This design was run with modified .lib files in place of the original ASAP7 PDK's. Gate delays, capacitances and power were changed (see the excerpt below), so these are not the results of the original ASAP7. The PDK's .lef, .gds and wire RC files are unchanged.

[config.mk]
export PLATFORM = asap7
export DESIGN_NAME = snax_simbacore_launch_ctrl
export DESIGN_NICKNAME = d
export VERILOG_FILES = /design/src/rtl/snax_simbacore_pkg.sv /design/src/rtl/snax_simbacore_cfg_slot.sv /design/src/rtl/snax_simbacore_launch_ctrl.sv
export SDC_FILE = /design/constraint.sdc
export NUM_CORES = 1
export LEC_CHECK = 0
export BC_NLDM_LIB_FILES = /design/modified/asap7sc7p5t_AO_RVT_FF_nldm_211120.lib /design/modified/asap7sc7p5t_INVBUF_RVT_FF_nldm_220122.lib /design/modified/asap7sc7p5t_OA_RVT_FF_nldm_211120.lib /design/modified/asap7sc7p5t_SIMPLE_RVT_FF_nldm_211120.lib /design/modified/asap7sc7p5t_SEQ_RVT_FF_nldm_220123.lib
export BUFFER_PORTS_ARGS = -buffer_cell BUFx4_ASAP7_75t_R
export CORE_MARGIN = 0.5
export CORE_UTILIZATION = 52
export CORNER = BC
export CTS_CLUSTER_SIZE = 40
export DETAILED_ROUTE_END_ITERATION = 8
export PLACE_DENSITY = 0.79
export SETUP_SLACK_MARGIN = 5.0
export SYNTH_ARGS = -nofsm -noshare
export SYNTH_HDL_FRONTEND = slang
export SYNTH_HIERARCHICAL = 1
export SYNTH_MINIMUM_KEEP_SIZE = 0
export SYNTH_SLANG_ARGS = --single-unit
[constraint.sdc]
# times in ps, capacitances in fF
create_clock -name clk_i -period 476 [get_ports clk_i]
set_input_delay 23.8 -clock clk_i [delete_from_list [all_inputs] [get_ports clk_i]]
set_output_delay 23.8 -clock clk_i [all_outputs]
set_load 1 [all_outputs]
[src/rtl/snax_simbacore_pkg.sv]
// Shared definitions for the SimbaCore launch controller: CSR map, status bits,
// controller states and the configuration record handed to the core.
package snax_simbacore_pkg;

  localparam int unsigned CfgModeWidth = 13;
  localparam int unsigned CfgDataWidth = 32;

  localparam int unsigned CsrMode    = 0;
  localparam int unsigned CsrSeqLen  = 1;
  localparam int unsigned CsrDModel  = 2;
  localparam int unsigned CsrDtRank  = 3;
  localparam int unsigned CsrDInner  = 4;
  localparam int unsigned CsrDFinal  = 5;
  localparam int unsigned CsrControl = 6;

  localparam int unsigned CtrlStartBit = 0;
  localparam int unsigned CtrlClearBit = 1;

  localparam int unsigned RoStatus     = 0;
  localparam int unsigned RoCycleCnt   = 1;
  localparam int unsigned RoJobCnt     = 2;
  localparam int unsigned RoLastCycles = 3;

  localparam int unsigned StBusyBit       = 0;
  localparam int unsigned StPendingBit    = 1;
  localparam int unsigned StErrCfgBit     = 2;
  localparam int unsigned StErrTimeoutBit = 3;

  typedef enum logic [2:0] {
    StIdle,
    StIssue,
    StWait,
    StRun,
    StDone
  } state_e;

  typedef struct packed {
    logic [CfgModeWidth-1:0] mode;
    logic [CfgDataWidth-1:0] seq_len;
    logic [CfgDataWidth-1:0] d_model;
    logic [CfgDataWidth-1:0] dt_rank;
    logic [CfgDataWidth-1:0] d_inner;
    logic [CfgDataWidth-1:0] d_final;
  } cfg_t;

  function automatic logic [CfgDataWidth-1:0] sat_inc(input logic [CfgDataWidth-1:0] v);
    return (&v) ? v : v + CfgDataWidth'(1);
  endfunction

endpackage

[src/rtl/snax_simbacore_cfg_slot.sv]
// One-entry configuration holder; load wins over clear, clear only drops valid.
module snax_simbacore_cfg_slot
  import snax_simbacore_pkg::*;
(
  input  logic clk_i,
  input  logic rst_i,
  input  logic load_i,
  input  logic clear_i,
  input  cfg_t data_i,
  output logic valid_o,
  output cfg_t data_o
);

  logic valid_d, valid_q;
  cfg_t data_d, data_q;

  always_comb begin
    valid_d = valid_q;
    data_d  = data_q;
    if (load_i) begin
      valid_d = 1'b1;
      data_d  = data_i;
    end else if (clear_i) begin
      valid_d = 1'b0;
    end
  end

  always_ff @(posedge clk_i or posedge rst_i) begin
    if (rst_i) begin
      valid_q <= 1'b0;
      data_q  <= '0;
    end else begin
      valid_q <= valid_d;
      data_q  <= data_d;
    end
  end

  assign valid_o = valid_q;
  assign data_o  = data_q;

endmodule

[src/rtl/snax_simbacore_launch_ctrl.sv]
// Launch controller between the SNAX CSR manager and the SimbaCore config port:
// validates launches, queues one pending job, tracks completion and status counters.
module snax_simbacore_launch_ctrl
  import snax_simbacore_pkg::*;
#(
  parameter int unsigned RegRWCount   = 7,
  parameter int unsigned RegROCount   = 4,
  parameter int unsigned RegDataWidth = 32,
  parameter int unsigned ModeWidth    = 13,
  parameter int unsigned BusyTimeout  = 16
) (
  input  logic                    clk_i,
  input  logic                    rst_i,
  input  logic [RegDataWidth-1:0] csr_reg_set_i [RegRWCount],
  input  logic                    csr_reg_set_valid_i,
  output logic                    csr_reg_set_ready_o,
  output logic [RegDataWidth-1:0] csr_reg_ro_set_o [RegROCount],
  output logic                    cfg_valid_o,
  input  logic                    cfg_ready_i,
  output logic [ModeWidth-1:0]    cfg_mode_o,
  output logic [RegDataWidth-1:0] cfg_seq_len_o,
  output logic [RegDataWidth-1:0] cfg_d_model_o,
  output logic [RegDataWidth-1:0] cfg_dt_rank_o,
  output logic [RegDataWidth-1:0] cfg_d_inner_o,
  output logic [RegDataWidth-1:0] cfg_d_final_o,
  input  logic                    core_busy_i
);

  localparam int unsigned TmoWidth = $clog2(BusyTimeout + 1);

  state_e state_d, state_q;
  logic cfg_valid_d, cfg_valid_q;
  logic [TmoWidth-1:0] tmo_d, tmo_q;
  logic [RegDataWidth-1:0] cycle_cnt_d, cycle_cnt_q;
  logic [RegDataWidth-1:0] job_cnt_d, job_cnt_q;
  logic [RegDataWidth-1:0] last_cycles_d, last_cycles_q;
  logic [RegDataWidth-1:0] job_cyc_d, job_cyc_q;
  logic err_cfg_d, err_cfg_q;
  logic err_timeout_d, err_timeout_q;

  logic csr_accept, do_start, do_clear, launch_ok, launch_valid, launch_bad;
  logic active_load, active_clear, pending_load, pending_drain, tmo_hit;
  logic active_valid, pending_valid;
  cfg_t csr_cfg, active_cfg, pending_cfg, active_src;

  assign csr_reg_set_ready_o = ~pending_valid;
  assign csr_accept   = csr_reg_set_valid_i & csr_reg_set_ready_o;
  assign do_start     = csr_accept & csr_reg_set_i[CsrControl][CtrlStartBit];
  assign do_clear     = csr_accept & csr_reg_set_i[CsrControl][CtrlClearBit];
  assign launch_ok    = (csr_cfg.mode != '0) && (csr_cfg.seq_len != '0);
  assign launch_valid = do_start & launch_ok;
  assign launch_bad   = do_start & ~launch_ok;
  assign pending_load = launch_valid & (state_q != StIdle);

  assign csr_cfg.mode    = csr_reg_set_i[CsrMode][ModeWidth-1:0];
  assign csr_cfg.seq_len = csr_reg_set_i[CsrSeqLen];
  assign csr_cfg.d_model = csr_reg_set_i[CsrDModel];
  assign csr_cfg.dt_rank = csr_reg_set_i[CsrDtRank];
  assign csr_cfg.d_inner = csr_reg_set_i[CsrDInner];
  assign csr_cfg.d_final = csr_reg_set_i[CsrDFinal];
  assign active_src      = pending_drain ? pending_cfg : csr_cfg;

  snax_simbacore_cfg_slot i_active_slot (
    .clk_i   (clk_i),
    .rst_i   (rst_i),
    .load_i  (active_load),
    .clear_i (active_clear),
    .data_i  (active_src),
    .valid_o (active_valid),
    .data_o  (active_cfg)
  );

  snax_simbacore_cfg_slot i_pending_slot (
    .clk_i   (clk_i),
    .rst_i   (rst_i),
    .load_i  (pending_load),
    .clear_i (pending_drain),
    .data_i  (csr_cfg),
    .valid_o (pending_valid),
    .data_o  (pending_cfg)
  );

  // A job that slipped into the pending slot during DONE is drained from IDLE.
  always_comb begin
    state_d       = state_q;
    tmo_d         = tmo_q;
    active_load   = 1'b0;
    active_clear  = 1'b0;
    pending_drain = 1'b0;
    tmo_hit       = 1'b0;
    unique case (state_q)
      StIdle: begin
        if (launch_valid) begin
          active_load = 1'b1;
          state_d     = StIssue;
        end else if (pending_valid) begin
          pending_drain = 1'b1;
          active_load   = 1'b1;
          state_d       = StIssue;
        end
      end
      StIssue: begin
        if (cfg_ready_i) begin
          tmo_d   = '0;
          state_d = StWait;
        end
      end
      StWait: begin
        if (core_busy_i) begin
          state_d = StRun;
        end else if (tmo_q == TmoWidth'(BusyTimeout - 1)) begin
          tmo_hit = 1'b1;
          state_d = StDone;
        end else begin
          tmo_d = tmo_q + TmoWidth'(1);
        end
      end
      StRun: begin
        if (!core_busy_i) state_d = StDone;
      end
      StDone: begin
        if (pending_valid) begin
          pending_drain = 1'b1;
          active_load   = 1'b1;
          state_d       = StIssue;
        end else begin
          active_clear = 1'b1;
          state_d      = StIdle;
        end
      end
      default: state_d = StIdle;
    endcase
    cfg_valid_d = (state_d == StIssue);
  end

  // Clear wins over same-cycle increments, but a launch error in the same write still lands.
  always_comb begin
    cycle_cnt_d   = (state_q != StIdle) ? sat_inc(cycle_cnt_q) : cycle_cnt_q;
    job_cnt_d     = (state_q == StDone) ? job_cnt_q + RegDataWidth'(1) : job_cnt_q;
    last_cycles_d = (state_q == StDone) ? sat_inc(job_cyc_q) : last_cycles_q;
    job_cyc_d     = (state_q == StIdle || state_q == StDone) ? '0 : sat_inc(job_cyc_q);
    err_timeout_d = err_timeout_q | tmo_hit;
    err_cfg_d     = err_cfg_q;
    if (do_clear) begin
      cycle_cnt_d   = '0;
      job_cnt_d     = '0;
      last_cycles_d = '0;
      err_timeout_d = 1'b0;
      err_cfg_d     = 1'b0;
    end
    err_cfg_d = err_cfg_d | launch_bad;
  end

  always_ff @(posedge clk_i or posedge rst_i) begin
    if (rst_i) begin
      state_q       <= StIdle;
      cfg_valid_q   <= 1'b0;
      tmo_q         <= '0;
      cycle_cnt_q   <= '0;
      job_cnt_q     <= '0;
      last_cycles_q <= '0;
      job_cyc_q     <= '0;
      err_cfg_q     <= 1'b0;
      err_timeout_q <= 1'b0;
    end else begin
      state_q       <= state_d;
      cfg_valid_q   <= cfg_valid_d;
      tmo_q         <= tmo_d;
      cycle_cnt_q   <= cycle_cnt_d;
      job_cnt_q     <= job_cnt_d;
      last_cycles_q <= last_cycles_d;
      job_cyc_q     <= job_cyc_d;
      err_cfg_q     <= err_cfg_d;
      err_timeout_q <= err_timeout_d;
    end
  end

  always_comb begin
    for (int i = 0; i < RegROCount; i++) csr_reg_ro_set_o[i] = '0;
    csr_reg_ro_set_o[RoStatus][StBusyBit]       = (state_q != StIdle);
    csr_reg_ro_set_o[RoStatus][StPendingBit]    = pending_valid;
    csr_reg_ro_set_o[RoStatus][StErrCfgBit]     = err_cfg_q;
    csr_reg_ro_set_o[RoStatus][StErrTimeoutBit] = err_timeout_q;
    csr_reg_ro_set_o[RoCycleCnt]                = cycle_cnt_q;
    csr_reg_ro_set_o[RoJobCnt]                  = job_cnt_q;
    csr_reg_ro_set_o[RoLastCycles]              = last_cycles_q;
  end

  assign cfg_valid_o   = cfg_valid_q;
  assign cfg_mode_o    = active_cfg.mode;
  assign cfg_seq_len_o = active_cfg.seq_len;
  assign cfg_d_model_o = active_cfg.d_model;
  assign cfg_dt_rank_o = active_cfg.dt_rank;
  assign cfg_d_inner_o = active_cfg.d_inner;
  assign cfg_d_final_o = active_cfg.d_final;

  logic unused_bits;
  assign unused_bits = ^{active_valid,
                         csr_reg_set_i[CsrControl][RegDataWidth-1:2],
                         csr_reg_set_i[CsrMode][RegDataWidth-1:ModeWidth]};

endmodule

[asap7_excerpts/config.mk]
# Excerpt of asap7/config.mk
# A value set with ?= is a default, which the design's own settings replace.
export DONT_USE_CELLS          = *x1p*_ASAP7* *xp*_ASAP7*
export DONT_USE_CELLS          += SDF* ICG*
export PLACE_DENSITY ?= 0.60
export MIN_ROUTING_LAYER       ?= M2
export MIN_CLK_ROUTING_LAYER   ?= M4
export MAX_ROUTING_LAYER       ?= M7
[asap7_excerpts/tech.lef]
# Excerpt of asap7/lef/asap7_tech_1x_201209.lef
LAYER M1
  TYPE ROUTING ;
  DIRECTION VERTICAL ;
  PITCH 0.036 ;
  WIDTH 0.018 ;
END M1
LAYER M2
  TYPE ROUTING ;
  DIRECTION HORIZONTAL ;
  WIDTH 0.018 ;
  PITCH 0.045 0.036 ;
END M2
LAYER M3
  TYPE ROUTING ;
  DIRECTION VERTICAL ;
  PITCH 0.036 ;
  WIDTH 0.018 ;
END M3
LAYER M4
  TYPE ROUTING ;
  DIRECTION HORIZONTAL ;
  PITCH 0.048 ;
  WIDTH 0.024 ;
END M4
LAYER M5
  TYPE ROUTING ;
  DIRECTION VERTICAL ;
  PITCH 0.048 ;
  WIDTH 0.024 ;
END M5
LAYER M6
  TYPE ROUTING ;
  DIRECTION HORIZONTAL ;
  PITCH 0.064 ;
  WIDTH 0.032 ;
END M6
LAYER M7
  TYPE ROUTING ;
  DIRECTION VERTICAL ;
  PITCH 0.064 ;
  WIDTH 0.032 ;
  TYPE ROUTING ;
  DIRECTION VERTICAL ;
END M7
# Excerpt of asap7/lef/asap7sc7p5t_28_R_1x_220121a.lef
SITE asap7sc7p5t
  CLASS CORE ;
  SIZE 0.054 BY 0.270 ;
END asap7sc7p5t
[asap7_excerpts/setRC.tcl]
# Excerpt of asap7/setRC.tcl
# kohm/um and fF/um, for estimates until the routed wires are extracted.
set_layer_rc -layer M2 -resistance 4.62311E-02 -capacitance 1.84542E-01
set_layer_rc -layer M3 -resistance 3.63251E-02 -capacitance 1.53955E-01
set_layer_rc -layer M4 -resistance 2.03083E-02 -capacitance 1.89434E-01
set_layer_rc -layer M5 -resistance 1.93005E-02 -capacitance 1.71593E-01
set_layer_rc -layer M6 -resistance 1.18619E-02 -capacitance 1.76146E-01
set_layer_rc -layer M7 -resistance 1.25311E-02 -capacitance 1.47030E-01
set_wire_rc -signal -resistance 3.23151E-02 -capacitance 1.73323E-01
set_wire_rc -clock -resistance 5.13971E-02 -capacitance 1.44549E-01
[asap7_excerpts/modified/cells.lib]
/* modified .lib: these are not the original PDK's values */
/* Excerpt of the modified library that the flow read. Cells: for some kinds of gate, the type with
   the most total area after synthesis of the first run. Some cells of the worst setup path after
   layout of the first run are included. Delay tables are given for some arcs of that path, cut to
   the rows and columns near its slews and loads. Of an arc's conditions, only those that set its
   delay on the path are kept. Further tables are examples, with their first few index points only.
   All files have the units and conditions of the first. Everything else is left out. */
/* /design/modified/asap7sc7p5t_AO_RVT_FF_nldm_211120.lib (modified) */
library (asap7sc7p5t_AO_RVT_FF_nldm_211120) {
  delay_model : table_lookup;
  capacitive_load_unit (1,ff);
  leakage_power_unit : "1pW";
  time_unit : "1ps";
  voltage_unit : "1V";
  nom_voltage : 0.77;
  lu_table_template (delay_template_7x7_x1) {
    variable_1 : input_net_transition;
    variable_2 : total_output_net_capacitance;
  }
  cell (AO21x1_ASAP7_75t_R) {
    area : 0.08748;
    leakage_power () {
      value : 125.483;
    }
    pin (Y) {
      direction : output;
      function : "(A1 * A2) + (B)";
      timing () {
        related_pin : "A1";
        timing_sense : positive_unate;
        timing_type : combinational;
        cell_rise (delay_template_7x7_x1) {
          index_1 ("5, 10, 20");
          index_2 ("0.72, 1.44");
          values ( \
            "14.3974, 17.0535", \
            "15.4226, 18.0829", \
            "17.1199, 19.8289" \
          );
        }
      }
    }
    pin (A1) {
      direction : input;
      capacitance : 0.74401;
    }
    pin (A2) {
      direction : input;
      capacitance : 0.761008;
    }
    pin (B) {
      direction : input;
      capacitance : 0.761356;
    }
  }
}
/* /design/modified/asap7sc7p5t_INVBUF_RVT_FF_nldm_220122.lib (modified) */
library (asap7sc7p5t_INVBUF_RVT_FF_nldm_211120) {
  lu_table_template (delay_template_7x7_x1) {
    variable_1 : input_net_transition;
    variable_2 : total_output_net_capacitance;
  }
  cell (BUFx2_ASAP7_75t_R) {
    area : 0.0729;
    leakage_power () {
      value : 117.421;
    }
    pin (Y) {
      direction : output;
      function : "A";
      timing () {
        related_pin : "A";
        timing_sense : positive_unate;
        timing_type : combinational;
        cell_rise (delay_template_7x7_x1) {
          index_1 ("10, 20");
          index_2 ("1.44, 2.88");
          values ( \
            "18.1125, 21.0192", \
            "21.5557, 24.4443" \
          );
        }
      }
    }
    pin (A) {
      direction : input;
      capacitance : 0.536649;
    }
  }
  cell (INVx11_ASAP7_75t_R) {
    area : 0.18954;
    pin (Y) {
      direction : output;
      function : "!A";
      timing () {
        related_pin : "A";
        timing_sense : negative_unate;
        timing_type : combinational;
        cell_fall (delay_template_7x7_x1) {
          index_1 ("40, 80");
          index_2 ("11.52, 23.04, 46.08");
          values ( \
            "17.9946, 25.4589, 36.8807", \
            "22.3414, 32.1792, 47.4114" \
          );
        }
      }
    }
    pin (A) {
      direction : input;
      capacitance : 6.04917;
    }
  }
  cell (INVx1_ASAP7_75t_R) {
    area : 0.04374;
    leakage_power () {
      value : 30.9854;
    }
    pin (Y) {
      direction : output;
      function : "!A";
    }
    pin (A) {
      direction : input;
      capacitance : 0.587996;
    }
  }
}
/* /design/modified/asap7sc7p5t_OA_RVT_FF_nldm_211120.lib (modified) */
library (asap7sc7p5t_OA_RVT_FF_nldm_211120) {
  lu_table_template (delay_template_7x7_x1) {
    variable_1 : input_net_transition;
    variable_2 : total_output_net_capacitance;
  }
  power_lut_template (power_template_7x7_x1) {
    variable_1 : input_transition_time;
    variable_2 : total_output_net_capacitance;
  }
  cell (OA21x2_ASAP7_75t_R) {
    area : 0.10206;
    leakage_power () {
      value : 157.463;
    }
    pin (Y) {
      direction : output;
      function : "(A1 * B) + (A2 * B)";
      timing () {
        related_pin : "B";
        timing_sense : positive_unate;
        timing_type : combinational;
        when : "(A1 * !A2)";
        cell_rise (delay_template_7x7_x1) {
          index_1 ("40, 80");
          index_2 ("1.44, 2.88, 5.76");
          values ( \
            "36.2607, 40.6229, 48.0507", \
            "42.9459, 47.3959, 54.932" \
          );
        }
      }
      internal_power () {
        related_pin : "B";
        when : "(!A1 * A2)";
        rise_power (power_template_7x7_x1) {
          index_1 ("5, 10, 20");
          index_2 ("1.44, 2.88, 5.76");
          values ( \
            "0.196779, 0.205885, 0.216033", \
            "0.191432, 0.199934, 0.210621", \
            "0.187122, 0.193206, 0.196953" \
          );
        }
      }
    }
    pin (A1) {
      direction : input;
      capacitance : 0.723478;
    }
    pin (A2) {
      direction : input;
      capacitance : 0.758733;
    }
    pin (B) {
      direction : input;
      capacitance : 0.744496;
    }
  }
}
/* /design/modified/asap7sc7p5t_SIMPLE_RVT_FF_nldm_211120.lib (modified) */
library (asap7sc7p5t_SIMPLE_RVT_FF_nldm_250407) {
  lu_table_template (delay_template_7x7) {
    variable_1 : input_net_transition;
    variable_2 : total_output_net_capacitance;
  }
  power_lut_template (power_template_7x7) {
    variable_1 : input_transition_time;
    variable_2 : total_output_net_capacitance;
  }
  cell (AND2x2_ASAP7_75t_R) {
    area : 0.08748;
    cell_leakage_power : 102.356;
    leakage_power () {
      value : 102.356;
    }
    pin (Y) {
      direction : output;
      function : "(A * B)";
    }
    pin (A) {
      direction : input;
      capacitance : 0.565527;
    }
    pin (B) {
      direction : input;
      capacitance : 0.577011;
    }
  }
  cell (AND3x1_ASAP7_75t_R) {
    area : 0.08748;
    pin (Y) {
      direction : output;
      function : "(A * B * C)";
      timing () {
        related_pin : "A";
        timing_sense : positive_unate;
        timing_type : combinational;
        cell_rise (delay_template_7x7) {
          index_1 ("40, 80");
          index_2 ("5.76, 11.52");
          values ( \
            "54.0775, 75.5542", \
            "60.7809, 82.4722" \
          );
        }
      }
    }
    pin (A) {
      direction : input;
      capacitance : 0.653322;
    }
    pin (B) {
      direction : input;
      capacitance : 0.612447;
    }
    pin (C) {
      direction : input;
      capacitance : 0.645417;
    }
  }
  cell (NAND2x1_ASAP7_75t_R) {
    area : 0.08748;
    pin (Y) {
      direction : output;
      function : "(!A) + (!B)";
      timing () {
        related_pin : "A";
        timing_sense : negative_unate;
        timing_type : combinational;
        cell_rise (delay_template_7x7) {
          index_1 ("80, 160");
          index_2 ("0.72, 1.44");
          values ( \
            "39.8237, 46.9343", \
            "56.1887, 65.6256" \
          );
        }
      }
    }
    pin (A) {
      direction : input;
      capacitance : 1.17609;
    }
    pin (B) {
      direction : input;
      capacitance : 1.1778;
    }
  }
  cell (NAND2x2_ASAP7_75t_R) {
    area : 0.1458;
    cell_leakage_power : 131.442;
    leakage_power () {
      value : 131.442;
    }
    pin (Y) {
      direction : output;
      function : "(!A) + (!B)";
      internal_power () {
        related_pin : "B";
        rise_power (power_template_7x7) {
          index_1 ("5, 10, 20");
          index_2 ("1.44, 2.88, 5.76");
          values ( \
            "0.506326, 0.55257, 0.59363", \
            "0.462255, 0.502607, 0.550766", \
            "0.444781, 0.467444, 0.503286" \
          );
        }
      }
    }
    pin (A) {
      direction : input;
      capacitance : 2.28801;
    }
    pin (B) {
      direction : input;
      capacitance : 2.42172;
    }
  }
  cell (NOR2x1_ASAP7_75t_R) {
    area : 0.08748;
    cell_leakage_power : 71.5617;
    leakage_power () {
      value : 71.5617;
    }
    pin (Y) {
      direction : output;
      function : "(!A * !B)";
      timing () {
        related_pin : "A";
        timing_sense : negative_unate;
        timing_type : combinational;
        cell_rise (delay_template_7x7) {
          index_1 ("5, 10");
          index_2 ("0.72, 1.44, 2.88");
          values ( \
            "9.74749, 12.4614, 17.7693", \
            "11.4984, 14.2988, 19.6333" \
          );
        }
      }
    }
    pin (A) {
      direction : input;
      capacitance : 0.947813;
    }
    pin (B) {
      direction : input;
      capacitance : 0.960645;
    }
  }
  cell (OR3x1_ASAP7_75t_R) {
    area : 0.08748;
    cell_leakage_power : 123.771;
    leakage_power () {
      value : 123.771;
    }
    pin (Y) {
      direction : output;
      function : "(A) + (B) + (C)";
      timing () {
        related_pin : "A";
        timing_sense : positive_unate;
        timing_type : combinational;
        cell_rise (delay_template_7x7) {
          index_1 ("5, 10");
          index_2 ("0.72, 1.44, 2.88");
          values ( \
            "16.2764, 19.6677, 26.0243", \
            "18.5693, 21.9649, 28.3336" \
          );
        }
      }
    }
    pin (A) {
      direction : input;
      capacitance : 0.529493;
    }
    pin (B) {
      direction : input;
      capacitance : 0.496681;
    }
    pin (C) {
      direction : input;
      capacitance : 0.523477;
    }
  }
  cell (TIEHIx1_ASAP7_75t_R) {
    area : 0.04374;
    cell_leakage_power : 0.700525;
    leakage_power () {
      value : 0.700525;
    }
    pin (H) {
      direction : output;
      function : "1";
    }
  }
  cell (XNOR2x2_ASAP7_75t_R) {
    area : 0.16038;
    cell_leakage_power : 154.365;
    leakage_power () {
      value : 154.365;
    }
    pin (Y) {
      direction : output;
      function : "(A * B) + (!A * !B)";
      timing () {
        related_pin : "A";
        timing_sense : non_unate;
        timing_type : combinational;
        cell_rise (delay_template_7x7) {
          index_1 ("5, 10, 20");
          index_2 ("1.44, 2.88");
          values ( \
            "20.1132, 22.3126", \
            "21.234, 23.4386", \
            "23.1955, 25.3973" \
          );
        }
      }
    }
    pin (A) {
      direction : input;
      capacitance : 0.909082;
    }
    pin (B) {
      direction : input;
      capacitance : 0.852046;
    }
  }
}
/* /design/modified/asap7sc7p5t_SEQ_RVT_FF_nldm_220123.lib (modified) */
library (asap7sc7p5t_SEQ_RVT_FF_nldm_220123) {
  lu_table_template (delay_template_7x7) {
    variable_1 : input_net_transition;
    variable_2 : total_output_net_capacitance;
  }
  power_lut_template (passive_power_template_7x1) {
    variable_1 : input_transition_time;
  }
  cell (DFFASRHQNx1_ASAP7_75t_R) {
    area : 0.37908;
    leakage_power () {
      value : 169.697;
    }
    pin (QN) {
      direction : output;
      function : "IQN";
      timing () {
        related_pin : "CLK";
        timing_sense : non_unate;
        timing_type : rising_edge;
        cell_fall (delay_template_7x7) {
          index_1 ("10, 20");
          index_2 ("2.88, 5.76, 11.52");
          values ( \
            "47.8116, 57.3457, 72.7255", \
            "50.5881, 60.1227, 75.4999" \
          );
        }
      }
    }
    pin (CLK) {
      direction : input;
      capacitance : 0.442774;
      internal_power () {
        when : "(!D * !RESETN * !SETN * !QN)";
        rise_power (passive_power_template_7x1) {
          index_1 ("5, 10, 20");
          values ( \
            "0.23415, 0.230762, 0.22748" \
          );
        }
      }
    }
    pin (D) {
      direction : input;
      capacitance : 0.548618;
    }
    pin (RESETN) {
      direction : input;
      capacitance : 0.70656;
    }
    pin (SETN) {
      direction : input;
      capacitance : 1.02472;
    }
    ff (IQN,IQNN) {
      clear : "!SETN";
      clocked_on : "CLK";
      next_state : "!D";
      preset : "!RESETN";
    }
  }
}
The following results are with the modified .lib, not the original.
* Word level (Yosys, flattened, before mapping) *
Cells that the tools add are included.

cells by class
  bitwise operators = 10
  reductions and logical operators = 14
  equal/unequal tests = 10
  muxes and demuxes = 34
  add/subtract/negate cells = 4

operators by type and width
  cell                     count
  $mux W32                 9
  $mux W173                1
  $add A32 B1 Y32 const B  3
  $reduce_and A32 Y1       2
  $reduce_bool A32 Y1      1
  $mux W3                  6
  $mux W5                  3
  $pmux W3 S5              1
  $reduce_bool A13 Y1      1
  $mux W1                  11
  $pmux W5 S2              1
  $ne A2 B2 Y1 const B     4
  $reduce_bool A2 Y1       4
  $and A1 B1 Y1            6
  $eq A3 B1 Y1 const B     2
  $eq A3 B2 Y1 const B     2
  $add A5 B1 Y5 const B    1
  $eq A5 B4 Y1 const B     1
  $pmux W1 S2              2
  $reduce_and A4 Y1        1
  $eq A3 B3 Y1 const B     1
  $logic_not A3 Y1         1
  $reduce_bool A3 Y1       1
  $not A1 Y1               2
  4 further kinds          5

word-level totals
  logic and storage cells = 94
  bits in registers = 486
  input port bits = 229
  output and inout port bits = 303

* Longest topological paths before layout *
Gate-level depths: netlist of the first run.

  depth in word-level cells = 8
  depth in mapped cells = 11
  gate-level depth less buffers = 9

* By module *
The synthesis of the first run kept the hierarchy.

by module, submodules not included
  module                      area each (sq um)  times used  cells an instance  sequential area each (sq um)
  snax_simbacore_cfg_slot     117.894            2           736                65.960
  snax_simbacore_launch_ctrl  148.964            1           1215               52.692

* Least setup slack after synthesis of the first run *
OpenSTA, ideal clock, no wires.

  kind = input to register
  start point = in csr_reg_set_i[175] (netlist name)
  end point = reg i_active_slot.data_q (netlist bit i_active_slot/data_o[0])
  setup time = 14.9 ps
  stages on the path = 9
  path buffers = 2
  path slack = 97.0 ps
  required time = 461.1 ps
  arrival = 364.0 ps
  cells stage by stage = OR4x1 -> OR5x1 -> OR4x1 -> OA211x2 -> OR2x2 -> INVx3 -> BUFx4f -> BUFx2 -> OA21x2

on the way
  elaborated cells between the ends (all ways) = 8
  classes of those cells = mux: 5; bitwise: 1; reduce/logical: 2

RTL lines
  item                    RTL line                          source
  start: declaration      snax_simbacore_launch_ctrl.sv:14  input logic [RegDataWidth-1:0] csr_reg_set_i [RegRWCount],
  $reduce_bool A32 Y1     snax_simbacore_launch_ctrl.sv:50  assign launch_ok = (csr_cfg.mode != '0) && (csr_cfg.seq_len != '0);
  $logic_and A1 B1 Y1     snax_simbacore_launch_ctrl.sv:50
  $and A1 B1 Y1           snax_simbacore_launch_ctrl.sv:51  assign launch_valid = do_start & launch_ok;
  $mux W1                 snax_simbacore_launch_ctrl.sv:93  if (launch_valid) begin
  $pmux W1 S2             snax_simbacore_launch_ctrl.sv:91  unique case (state_q)
  via active_load         snax_simbacore_launch_ctrl.sv:42  logic active_load, active_clear, pending_load, pending_drain, tmo_hit;
  end signal: assignment  snax_simbacore_cfg_slot.sv:34     data_q <= data_d;
  end: declaration        snax_simbacore_cfg_slot.sv:15     cfg_t data_d, data_q;

The timed path passes the listed nets, and every way through them passes these cells.
A chain may end at the register's enable or synchronous reset.

* Final worst setup path of the first run *
  start point = reg state_q[2]
  end point = reg i_pending_slot.data_q (netlist bit i_pending_slot/data_o[46])

on the way
  longest elaborated chain between the ends = 2

ends and longest elaborated chain
  item                      RTL line                           source
  start: declaration        snax_simbacore_launch_ctrl.sv:31   state_e state_d, state_q;
  start signal: assignment  snax_simbacore_launch_ctrl.sv:156  state_q <= StIdle;
  start signal: assignment  snax_simbacore_launch_ctrl.sv:166  state_q <= state_d;
  $reduce_bool A3 Y1        snax_simbacore_launch_ctrl.sv:53   assign pending_load = launch_valid & (state_q != StIdle);
  $and A1 B1 Y1             snax_simbacore_launch_ctrl.sv:53
  via pending_load          snax_simbacore_launch_ctrl.sv:42
  end signal: assignment    snax_simbacore_cfg_slot.sv:34
  end: declaration          snax_simbacore_cfg_slot.sv:15

The timed path passes the listed nets, and every way through them passes these cells.

* The excerpt's cells in the synthesized netlist of the first run *
cells by type
  cell              count  area of all instances (sq um)
  DFFASRHQNx1       487    184.612
  OA21x2            364    37.150
  NAND2x2           201    29.306
  INVx1             486    21.258
  AND2x2            208    18.196
  AO21x1            204    17.846
  NAND2x1           171    14.959
  BUFx2             140    10.206
  AND3x1            48     4.199
  OR3x1             43     3.762
  XNOR2x2           15     2.406
  NOR2x1            24     2.100
  TIEHIx1           3      0.131
  other types (32)  293    38.622
  all cells         2687   384.752

* Cell delays on the worst setup path of the routed design of the first run *
With extracted wires. A load is pins plus wire; the timer also models wire resistance, so a delay can differ from the table's value at that load.

start of the path
  kind = register to register
  clock arrival at the launching flip-flop = 93.7 ps

arc by arc
  cell         arc        transitions   wire delay to the input (ps)  input transition (ps)  load (fF)  arc delay (ps)  arrival at the output (ps)
  DFFASRHQNx1  CLK to QN  rise to fall  0.0                           16.7                   7.84       64.3            158.0
  AND3x1       A to Y     fall to fall  0.8                           52.3                   6.88       47.1            205.9
  INVx1        A to Y     fall to rise  0.3                           53.8                   3.95       43.2            249.4
  AND3x1       A to Y     rise to rise  0.2                           56.8                   6.06       57.9            307.5
  INVx11       A to Y     rise to fall  0.2                           58.1                   27.36      26.1            333.8
  BUFx24       A to Y     fall to fall  12.5                          60.1                   54.09      44.3            390.6
  NAND2x1      A to Y     fall to rise  31.6                          103.6                  1.03       48.0            470.1
  OA21x2       B to Y     rise to rise  0.1                           49.1                   0.80       35.8            506.1
  BUFx2        A to Y     rise to rise  0.1                           15.4                   0.80       18.7            524.8

at the end point
  arrival = 524.9 ps
  required time = 550.5 ps
  path slack = 25.6 ps

The following results are with the modified .lib, not the original.
==> results of run 1 <==
[power groups by stage]
| stage | clock [uW] | combinational [uW] | sequential [uW] |
|---|---|---|---|
| finish | 986 | 3830 | 2140 |
| global route | 1040 | 4010 | 2180 |
| CTS | 996 | 3800 | 2140 |
| detailed placement | 0 | 3470 | 2170 |
| global placement | 0 | 3430 | 2150 |
| floorplan | 0 | 2760 | 2110 |
[per-layer routing]
layer	track usage, %	routed length, um	vias to the layer above
M7	0.1052	8	-
M6	0	0	2
M5	2.578	286	2
M4	3.882	1171	313
M3	26.42	4232	2007
M2	30.24	2841	15450
M1	-	-	10780
[state kept, by name, indices dropped and copies added, names as in the netlist]
register and count:
err_cfg_q 1, err_timeout_q 1, tmo_q 5, cycle_cnt_q 32, i_pending_slot/data_o 173, i_pending_slot/valid_o 1
job_cyc_q 32, cfg_valid_o 1, last_cycles_q 32, state_q 3, i_active_slot/data_o 173, job_cnt_q 32
[through the flow]
stage | area (um^2) | hold WS (ps) | worst slack, ps
2_1_floorplan | 406.5 | 37.75 | 90.26
3_3_place_gp | 452.2 | 41.58 | 11.83
3_5_place_dp | 452.2 | 42.14 | 9.883
4_1_cts | 501.2 | 0.05056 | 64.09
5_1_grt | 501.2 | 1.465 | 25.95
6_report | 501.2 | 5.407 | 25.58
[tightest hold or removal path, stage by stage]
cell,delay (ps)
BUFx2,13
BUFx4,24
AO21x1,21
OA21x2,29
[cell type report]
class | count | area, um^2
repair buffers | 1069 | 96.11
well taps | 251 | 7.319
fillers | 3362 | 230.7
tie cells | 514 | 22.48
flip-flops and latches | 486 | 184.2
inverters | 487 | 21.77
clock buffers | 37 | 9.375
multi-input cells | 1517 | 159.0
clock inverters | 10 | 0.9040
[timing repair]
| item | 4_1_cts | 5_1_grt |
|---|---|---|
| endpoints found under the hold margin | 509 | 1 |
| hold buffers | 531 | 1 |
| endpoints found under the setup margin | 0 | 0 |
[worst max path at each step]
stage	from	to	slack, ps	cells after the start
global route	state_q[0]	i_active_slot/data_o[82]	26	6
detailed placement	csr_reg_set_i[174]	i_active_slot/data_o[82]	10	10
CTS	i_pending_slot/valid_o	i_active_slot/data_o[1]	64	11
finish	state_q[2]	i_pending_slot/data_o[46]	26	8
floorplan	rst_i	cfg_valid_o	90	1
global placement	csr_reg_set_i[174]	i_active_slot/data_o[92]	12	10
==> metrics.md, run 1 <==
| Metric | Value |
|---|---|
| CTS tree | `done` |
| Crit end category | `flop` |
| Total gr overflow | `0` |
| 1st-iter DRT viols | `580` |
| Slowest cell on crit path | `DFFASRHQNx1` |
| Int Pwr | `4109 uW` |
| Vias in the first global route | `between 20k and 30k` |
| Worst path bufs/invs | `4` |
| Largest net degree at the start of global routing | `160` |
| Worst-case reg-to-reg path depth | `8` |
| Die area | `between 700 and 800 um^2` |
| Latest clock arrival within the worst-skew pair | `roughly 94 ps` |
| Final non-filler cell total | `between 4k and 5k` |
| Hold EP | `i_active_slot/data_o[159]` |
| Fin crit share | `a little over nine tenths` |
| Clock Power Share | `between 10 and 15%` |
| Lkg Pwr | `between 0.3 and 0.4 uW` |
| Worst-case clock buffer depth | `3` |
| Final ANT Viol Nets | `0` |
| Num rows | `100` |
| Most frequent CP cell | `AND3x1` |
| Total wire length | `~8500 um` |
| First-pass GRT wire length | `13570 um` |
| RSZ-0062 raised after global routing | `false` |
| Vias | `about 29k` |
| Final #Nets | `between 4k and 5k` |
| Fin. max-slew vios | `0` |
| Skew final | `between 9 and 10 ps` |
| Initial core utilization | `between 50 and 60%` |
| Reg2reg setup slack | `about 26 ps` |
| WP data arrival | `approximately 520 ps` |
| Sink Count | `just under 500` |
| Detail Placement HPWL | `5877 um` |
| Core area | `approximately 730 um^2` |
| Setup TNS Final | `0 ps` |
| Synth Instances | `about 2.7k` |
| NetSw | `roughly 2900 uW` |
| F_max | `2.220 GHz` |
| Gpl congestion | `approximately 0.57` |
| RR Startpoint | `state_q[2]` |
| Worst-path cell chain | `AND3x1 > INVx1 > AND3x1 > INVx11 > BUFx24 > NAND2x1 > OA21x2 > BUFx2` |
| Syn_area_per_cell | `roughly 0.14 um^2` |
| Largest stage delay on the critical path | `between 60 and 70 ps` |
| GRT Total Usage | `between 10 and 15%` |
| Commonest non-fill, non-tap cell in the layout | `BUFx2` |
| PwrDens | `13890 nW/um^2` |
| Die H | `28.18 um` |
| Design Power | `6961 uW` |
| Worst vdd ir | `just over 0.009 V` |
| Comb power frac | `55.1%` |
| Final hold violation count | `0` |
| Final core occ | `just under 70%` |
| Remaining DRCs | `0` |
| Critical R2R Capture | `i_pending_slot/data_o[46]` |
| Post_cts resized | `0` |
| Worst path top cell family by delay | `simple AND/OR/NAND/NOR gates` |
| Cts bufs inserted | `26` |
| DR vias/cell | `between 6 and 7` |
| # diodes | `0` |
| WP data required | `~550 ps` |
| Synth Warn # | `34` |
| Status | `finished, final reports clean` |
| Worst Hold Launch | `csr_reg_set_i[191]` |
| I/O pins | `532` |
| # Post-CTS Setup Buffers | `0` |
| CTS HTree Levels | `1` |
| DR pass1 iterations | `4` |
| Max-Slew Margin vs Limit | `between 6 and 7%` |
| Slew @ Worst Pin | `between 200 and 300 ps` |
| Share of cells above drive strength 1 | `about half` |
| Commonest non-fill, non-tap cells in the layout | `539 x BUFx2, 486 x DFFASRHQNx1, 486 x TIEHIx1, 481 x INVx1, 454 x BUFx4` |
| DIE WIDTH | `~28 um` |
| Worst hold stages | `4` |
| Max FO, Critical Path | `42` |
| Root buffer cell | `BUFx8` |
| Switch share | `just over 40%` |
| Post-Syn Area | `384.1 um^2` |
| Worst hold path type | `in -> reg` |
| Share of total power in sequential cells | `between 30% and 40%` |
| Placed insts | `~3.8k` |
| Type of the worst setup path | `reg -> reg` |
| Reg clk slew, reported paths | `between 15 and 20 ps` |
| Worst setup SP type | `flop` |
| I/O Buffers | `~450` |
| Final setup fails | `0` |
| Min Clock Period, post-route | `roughly 450 ps` |
| Maximum capacitance violations | `0` |
| Area delta synth->final | `30.49%` |
| Wire per inst | `between 1.5 and 2 um` |
No activity file was read; power rests on OpenSTA's default activity.
==> inputs of run 2 (changes only) <==
CAP_MARGIN = 20   (was unset)
clock period = 369 ps   (was 476 ps; I/O delays follow)
The following results are with the modified .lib, not the original.
==> run 2 against run 1 <==
Effect of this change:
- flip-flop and latch count stayed put
- maximum frequency up 24%
- non-clock buffer count increased by 101
- global-route usage up 0.85 points
- via count is 4.3% higher
- power rose by 32%
- die area did not move
- utilization is 1.8 points higher
==> metrics.md, run 2 (synthesized netlist as in run 1, its figures left out) <==
| Metric | Value |
|---|---|
| DR pass1 iterations | `4 (unchanged)` |
| Latest clock arrival within the worst-skew pair | `95 ps (about the same)` |
| Crit end category | `flop` |
| Fin. max-slew vios | `0 (unchanged)` |
| DR vias/cell | `6.660 (+2.0%)` |
| Cell area after layout | `514.4 um^2 (+2.6%)` |
| Root buffer cell | `BUFx8` |
| Status | `finished, final reports clean` |
| DIE WIDTH | `28.18 um (unchanged)` |
| Fin crit share | `98.07% (+3.4 points)` |
| Final hold violation count | `0 (unchanged)` |
| Slew @ Worst Pin | `255.1 ps (-43.60 ps)` |
| GRT Total Usage | `13.69% (+0.85 points)` |
| Die area | `794.1 um^2 (unchanged)` |
| Sink Count | `486 (unchanged)` |
| Gr busiest metal | `M2` |
| Worst vdd ir | `0.01121 V (+21%)` |
| Min Clock Period, post-route | `361.9 ps (-88.55 ps)` |
| Share of cells above drive strength 1 | `49.91% (+1.6 points)` |
| Core area | `731.9 um^2 (unchanged)` |
| Initial core utilization | `52.48% (unchanged)` |
| CTS tree | `done` |
| Max FO, Critical Path | `63 (+50%)` |
| Commonest non-fill, non-tap cells in the layout | `524 x BUFx2, 486 x DFFASRHQNx1, 486 x TIEHIx1, 479 x INVx1, 454 x BUFx4` |
| Remaining DRCs | `0 (unchanged)` |
| WP data arrival | `447 ps (-78 ps)` |
| Reg clk slew, reported paths | `19 ps (+2 ps)` |
| Worst setup SP type | `flop` |
| Maximum capacitance violations | `0 (unchanged)` |
| Commonest non-fill, non-tap cell in the layout | `BUFx2` |
| First-pass GRT wire length | `14360 um (+5.8%)` |
| Vias | `29.79k (+4.3%)` |
| Worst hold margin | `3.321 ps (-2.086 ps)` |
| Worst-case clock buffer depth | `3 (unchanged)` |
| Skew final | `9.015 ps (-0.6269 ps)` |
| Type of the worst setup path | `reg -> reg` |
| Grt M3 use | `28.92% (+2.5 points)` |
| GR Layer Usage M2 | `31.60% (+1.4 points)` |
| PwrDens | `17840 nW/um^2 (+28%)` |
| F_max | `2.763 GHz (+24%)` |
| Cts bufs inserted | `26 (unchanged)` |
| Gpl congestion | `0.5769 (+2.0%)` |
| # diodes | `0 (unchanged)` |
| CTS HTree Levels | `1 (unchanged)` |
| Area delta synth->final | `33.92%` |
| GRT M4 Usage | `3.780% (-0.10 points)` |
| Vias in the first global route | `27.68k (+3.4%)` |
| Final setup fails | `0 (unchanged)` |
| Num rows | `100 (unchanged)` |
| Worst hold path type | `in -> reg` |
| RSZ-0062 raised after global routing | `true` |
| Lkg Pwr | `0.3541 uW (+6.1%)` |
| Total gr overflow | `0 (unchanged)` |
| Design Power | `9177 uW (+32%)` |
| Dpl cell area | `461.4 um^2 (+2.0%)` |
| I/O pins | `532 (unchanged)` |
| Largest net degree at the start of global routing | `176 (+10%)` |
| Final #Nets | `4431 (+2.3%)` |
| I/O Buffers | `454 (unchanged)` |
| Detail Placement HPWL | `6137 um (+4.4%)` |
| Total wire length | `9271 um (+8.5%)` |
| 1st-iter DRT viols | `601 (+3.6%)` |
| Die H | `28.18 um (unchanged)` |
| Wire per inst | `2.073 um (+6.1%)` |
| Final ANT Viol Nets | `0 (unchanged)` |
| Max-Slew Margin vs Limit | `20.28% (+14 points)` |
| WP data required | `454 ps (-97 ps)` |
[run 2: routing by layer]
metal | vias up | wire length, um
M7 | - | 0
M6 | 0 | 1
M5 | 2 | 326
M4 | 346 | 1278
M3 | 2281 | 4721
M2 | 16180 | 2944
M1 | 10980 | -
[run 2: critical path: stages (launching register included)]
cell	delay, ps
DFFASRHQNx1	51
AND2x2	35
NAND2x2	26
INVx3	17
BUFx24	34
BUFx24	40
AND2x4	47
AO21x1	21
OA21x2	31
[run 2: through the flow]
step / setup WS (ps) / TNS (ps) / util [%] / cells
3_5_place_dp: -82.43 / -18362 / 63.04 / 3891
3_3_place_gp: -75.92 / -16597 / 63.04 / 3891
2_1_floorplan: -2.180 / -44.12 / - / 3193
5_1_grt: 0.4894 / 0 / 70.28 / 4473
6_report: 7.129 / 0 / 70.28 / 4473
4_1_cts: 2.766 / 0 / 69.78 / 4461
[run 2: final cells by class]
class	count	area [um^2]
clock buffers	35	9.637
clock inverters	13	1.268
fillers	3135	217.5
inverters	487	21.81
multi-input cells	1517	160.0
flip-flops and latches	486	184.2
well taps	251	7.319
tie cells	514	22.48
repair buffers	1170	107.7
[run 2: where the power goes]
group,switching (uW),total [uW],internal (uW)
logic,2390,5100,2700
registers,743,2770,2030
clock network,661,1310,648
[run 2: timing repair]
action,CTS,global route
endpoints found under the setup margin,100,235
hold buffers,522,1
gates resized for setup,6,32
setup buffers,0,8
pin swaps,0,6
gates cloned,0,1
endpoints found under the hold margin,497,1
[run 2: final timing paths]
path	slack (ps)	cells past startpoint	endpoint	from
setup reg to reg	7	8	i_active_slot/data_o[20]	state_q[0]
min in group asynchronous	12	5	i_pending_slot/data_o[144]	rst_i
setup / recovery	7	8	i_active_slot/data_o[20]	state_q[0]
hold / removal	3	5	i_pending_slot/data_o[138]	csr_reg_set_i[170]
max in group asynchronous	205	6	i_active_slot/data_o[73]	rst_i
hold reg to reg	45	1	cycle_cnt_q[31]	cycle_cnt_q[31]
